[src/rtl/reg_dst_mux.sv]
// reg_dst_mux: registered rt/rd destination selector with qualified write enable.
// Define REGDST_LINK_EN to let `link` force LINK_ADDR (JAL/JALR to $ra).
module reg_dst_mux #(
    parameter int ADDR_W    = 6,
    parameter int LINK_ADDR = 31
) (
    input  logic              clk,
    input  logic              rst,
    input  logic [ADDR_W-1:0] addr_1,
    input  logic [ADDR_W-1:0] addr_2,
    input  logic              RegDst,
    input  logic              link,
    input  logic              reg_write,
    input  logic              stall,
    input  logic              flush,
    output logic [ADDR_W-1:0] sel_addr,
    output logic [ADDR_W-1:0] write_addr,
    output logic              write_en
);

    localparam logic [ADDR_W-1:0] LINK_A = ADDR_W'(LINK_ADDR);

    logic              link_eff;
    logic              wen_next;
    logic [ADDR_W-1:0] write_addr_d, write_addr_q;
    logic              write_en_d, write_en_q;

`ifdef REGDST_LINK_EN
    assign link_eff = link;
`else
    // Port kept so the pin list is identical in both builds.
    assign link_eff = link & 1'b0;
`endif

    always_comb begin
        sel_addr = RegDst ? addr_2 : addr_1;
        if (link_eff) begin
            sel_addr = LINK_A;
        end
        wen_next = reg_write && (sel_addr != '0);
    end

    // Flush beats stall so a killed instruction never lingers as a hold.
    always_comb begin
        write_addr_d = write_addr_q;
        write_en_d   = write_en_q;
        if (flush) begin
            write_addr_d = '0;
            write_en_d   = 1'b0;
        end else if (!stall) begin
            write_addr_d = sel_addr;
            write_en_d   = wen_next;
        end
    end

    always_ff @(posedge clk) begin
        if (rst) begin
            write_addr_q <= '0;
            write_en_q   <= 1'b0;
        end else begin
            write_addr_q <= write_addr_d;
            write_en_q   <= write_en_d;
        end
    end

    assign write_addr = write_addr_q;
    assign write_en   = write_en_q;

endmodule

[config.mk]
export PLATFORM = ihp-sg13g2
export DESIGN_NAME = reg_dst_mux
export DESIGN_NICKNAME = d
export VERILOG_FILES = /design/src/rtl/reg_dst_mux.sv
export SDC_FILE = /design/constraint.sdc
export NUM_CORES = 1
export LEC_CHECK = 0
export ABC_AREA = 0
export CAP_MARGIN = 10
export CORE_AREA = 20 20 83 86
export DETAILED_ROUTE_END_ITERATION = 10
export DIE_AREA = 0 0 103 106
export DONT_BUFFER_PORTS = 1
export GPL_TIMING_DRIVEN = 0
export HOLD_SLACK_MARGIN = 0.06
export SKIP_CTS_REPAIR_TIMING = 1
export SKIP_LAST_GASP = 1
export SYNTH_ARGS = -nofsm -noshare
export SYNTH_HDL_FRONTEND = slang
export SYNTH_SLANG_ARGS = --single-unit
[constraint.sdc]
create_clock -name clk -period 1.5 [get_ports clk]
set_input_delay 0.45 -clock clk [delete_from_list [all_inputs] [get_ports clk]]
set_output_delay 0.45 -clock clk [all_outputs]
set_load 0.02 [all_outputs]
# == Word-level counts from Yosys, hierarchy flattened ==
# Cells that the tools add are included.
# word_totals
mem_bits_rw,0
in_bits,19
register_bits,7
mem_count,0
word_cells,6
rom_bits,0
latch_bits,0
# classes
eq_ne,0
reduce_logical,3
shifts,0
bitwise_logic,0
n_mul,0
n_div,0
add_sub_neg,0
magnitude_cmp,0
mux,1
# op_table
op,count
$mux W6,1
$reduce_bool A6 Y1,1
$reduce_or A2 Y1,1
$logic_and A1 B1 Y1,1

# == Depth between registers and ports, before layout ==
# logic_depth
depth_word,3
ltp_mapped,4
mapped_depth_nobuf,3

# == Worst setup path before layout ==
# Ideal clock, no wire load.
# synth_timing
path_type,input to output
startpoint,input port RegDst
endpoint,output port sel_addr[0]
t_arrival_ns,0.713
slack_ns,0.337
path_stages,2
required_time_ns,1.050
cell_sequence,buf_8 -> mux2_2
# synth_between
elab_chain_cells,1
# synth_rtl
item,line_no,rtl
from (decl),11,"input logic RegDst,"
$mux W6,36,sel_addr = RegDst ? addr_2 : addr_1;
to (decl),16,"output logic [ADDR_W-1:0] sel_addr,"
# No other way between the ends.

# == Final worst setup path ==
# layout_timing
startpoint,input port RegDst
endpoint,output port sel_addr[5]
# Same word-level chain as after synthesis.

==> reports/results.tsv <==
metric	value	unit
routabilityCongestion	0.670	
grt_pass1_wl	2960	um
synthCells	44	
die_x	103	um
fillCellCount	278	
ys_ff_latch	7	
final_util	23.0	%
fin_crit_sh	79.2	%
grt-ovfl-total	0	
die_y	106	um
cap_violations	0	
cp-end-kind	primary output	
grt_pass1_vias	386	
grt_max_degree	9	
synth_cell_types	13	
path_class	primary input to primary output	
finalWirelength	2000	um
clk_latency	0.15	ns
placed_area	836	um^2
clock_sinks	7	
drt_iter0_drc	26	
tritoncts	built	
ys_warn_count	1	
clk_pin_slew	0.05	ns
n_tap_cell	0	
first_pass_iters	2	
setup_violations	0	
fin_skew	0	ns
core_area	3770	um^2
crit_fanout	8	
finalHoldViolCount	0	
layout.nets	75	
p_per_area	466	nW/um^2
mostFrequentLayoutCells	mux2_2 (7), dfrbpq_1 (7), tiehi (7)	
required	1.05	ns
status	complete, no violations	
slew_headroom	94.1	%
holdWs	0.375	ns
cp_num_buf_inv	1	
drv_fanout	0	
cpPeakStageDelay	0.22	ns
drive_gt1_share	23.6	%
dieArea	10900	um^2
root_buffer	buf_2	
period_minus_slack	1.19	ns
rows	16	
stdcell_area	869	um^2
htreeDepth	1	
start_util	20.8	%
wire_per_inst	36.3	um
clock_path_buffers	2	
cts_made_buffers	3	
tightestPinTransition	0.147	ns
rsz0062_at_grt	false	
antenna_found_initial	0	
synth.avg_cell_area	17.9	um^2
grtUsageTotal	2.80	%
area_growth	10.6	%
ys_seq_area_share	43.6	%
vias_per_cell	5.55	
crit_chain	buf_8 > mux2_2	
setup_ws	0.313	ns
finalNonFillerCells	55	
clock.fmax	842	MHz
dr_total_vias	305	
io_pins	32	
maxSlewViolCount	0	
cp_slowest_cell	mux2_2	
placed_cells	51	
drc	0	
ant_nets	0	
hold_class	flip-flop to flip-flop	
place_ws	0.310	ns
crit_family	multiplexers	
p_leak	183	nW
diodes	0	
ir_worst_vdd	1010	uV
syn_area	786	um^2
port_buffers	0	
critical_path_arrival	0.74	ns
fin_total_pwr	405	uW
fin_setup_tns	0	ns
startpoint_type	primary input	
-- metal layers --
layer   GRT usage [%]  up-vias  routed length (um)
Metal1              -      175                   -
Metal2           6.02      130                 848
Metal3           5.27        0                1150
Metal4              0        0                   0
Metal5              0        -                   0
-- cells in the mapped netlist --
library cell / n / share of area, %
mux2_2: 7 / 18
or2_1: 1 / 1.2
dfrbpq_1: 7 / 44
tiehi: 1 / 0.92
buf_8: 2 / 6.0
nor3_1: 6 / 6.9
nor4_1: 4 / 5.5
nor2_1: 6 / 5.5
nand2b_1: 1 / 1.2
inv_1: 1 / 0.69
a221oi_1: 1 / 1.8
buf_4: 1 / 1.8
nor2b_1: 6 / 6.9
-- logic make-up (layout without fill, tap and decap cells) --
family,count (synthesis),in the layout,share of synthesized area [%]
AO/OA/AOI/OAI,1,1,1.85
buffers and inverters,4,9,8.55
flip-flops,7,7,43.6
multiplexers,7,7,17.8
other,1,7,0.924
AND/OR/NAND/NOR,24,24,27.3
-- worst paths after layout --
kind	to	slack [ns]	startpoint	cells after the start
max	sel_addr[5]	0.31	RegDst	2
min	write_addr[2]$_SDFFE_PP0N_	0.37	write_addr[2]$_SDFFE_PP0N_	2
max reg2reg	write_en$_SDFFE_PP0N_	0.83	write_en$_SDFFE_PP0N_	3
min reg2reg	write_addr[2]$_SDFFE_PP0N_	0.37	write_addr[2]$_SDFFE_PP0N_	2
-- flip-flops by register name, indices dropped and copies added, names as in the netlist --
signal	count
write_en	1
write_addr	6
-- power breakdown --
| group | internal, mW | switching, mW |
|---|---|---|
| Combinational | 0.0260 | 0.0261 |
| Sequential | 0.261 | 0.00744 |
| Clock | 0.0414 | 0.0431 |
-- final cells by class --
cell class                 count  area, um^2  area share, %
buffer                         3        61.7           7.10
sequential                     7         343           39.5
clock inverter                 1        5.44          0.626
multi-input combinational     32         368           42.4
tie                            7        50.8           5.85
timing repair buffer           1        7.26          0.835
inverter                       1        5.44          0.626
clock buffer                   3        27.2           3.13
Power figures use the tool's default switching activity.
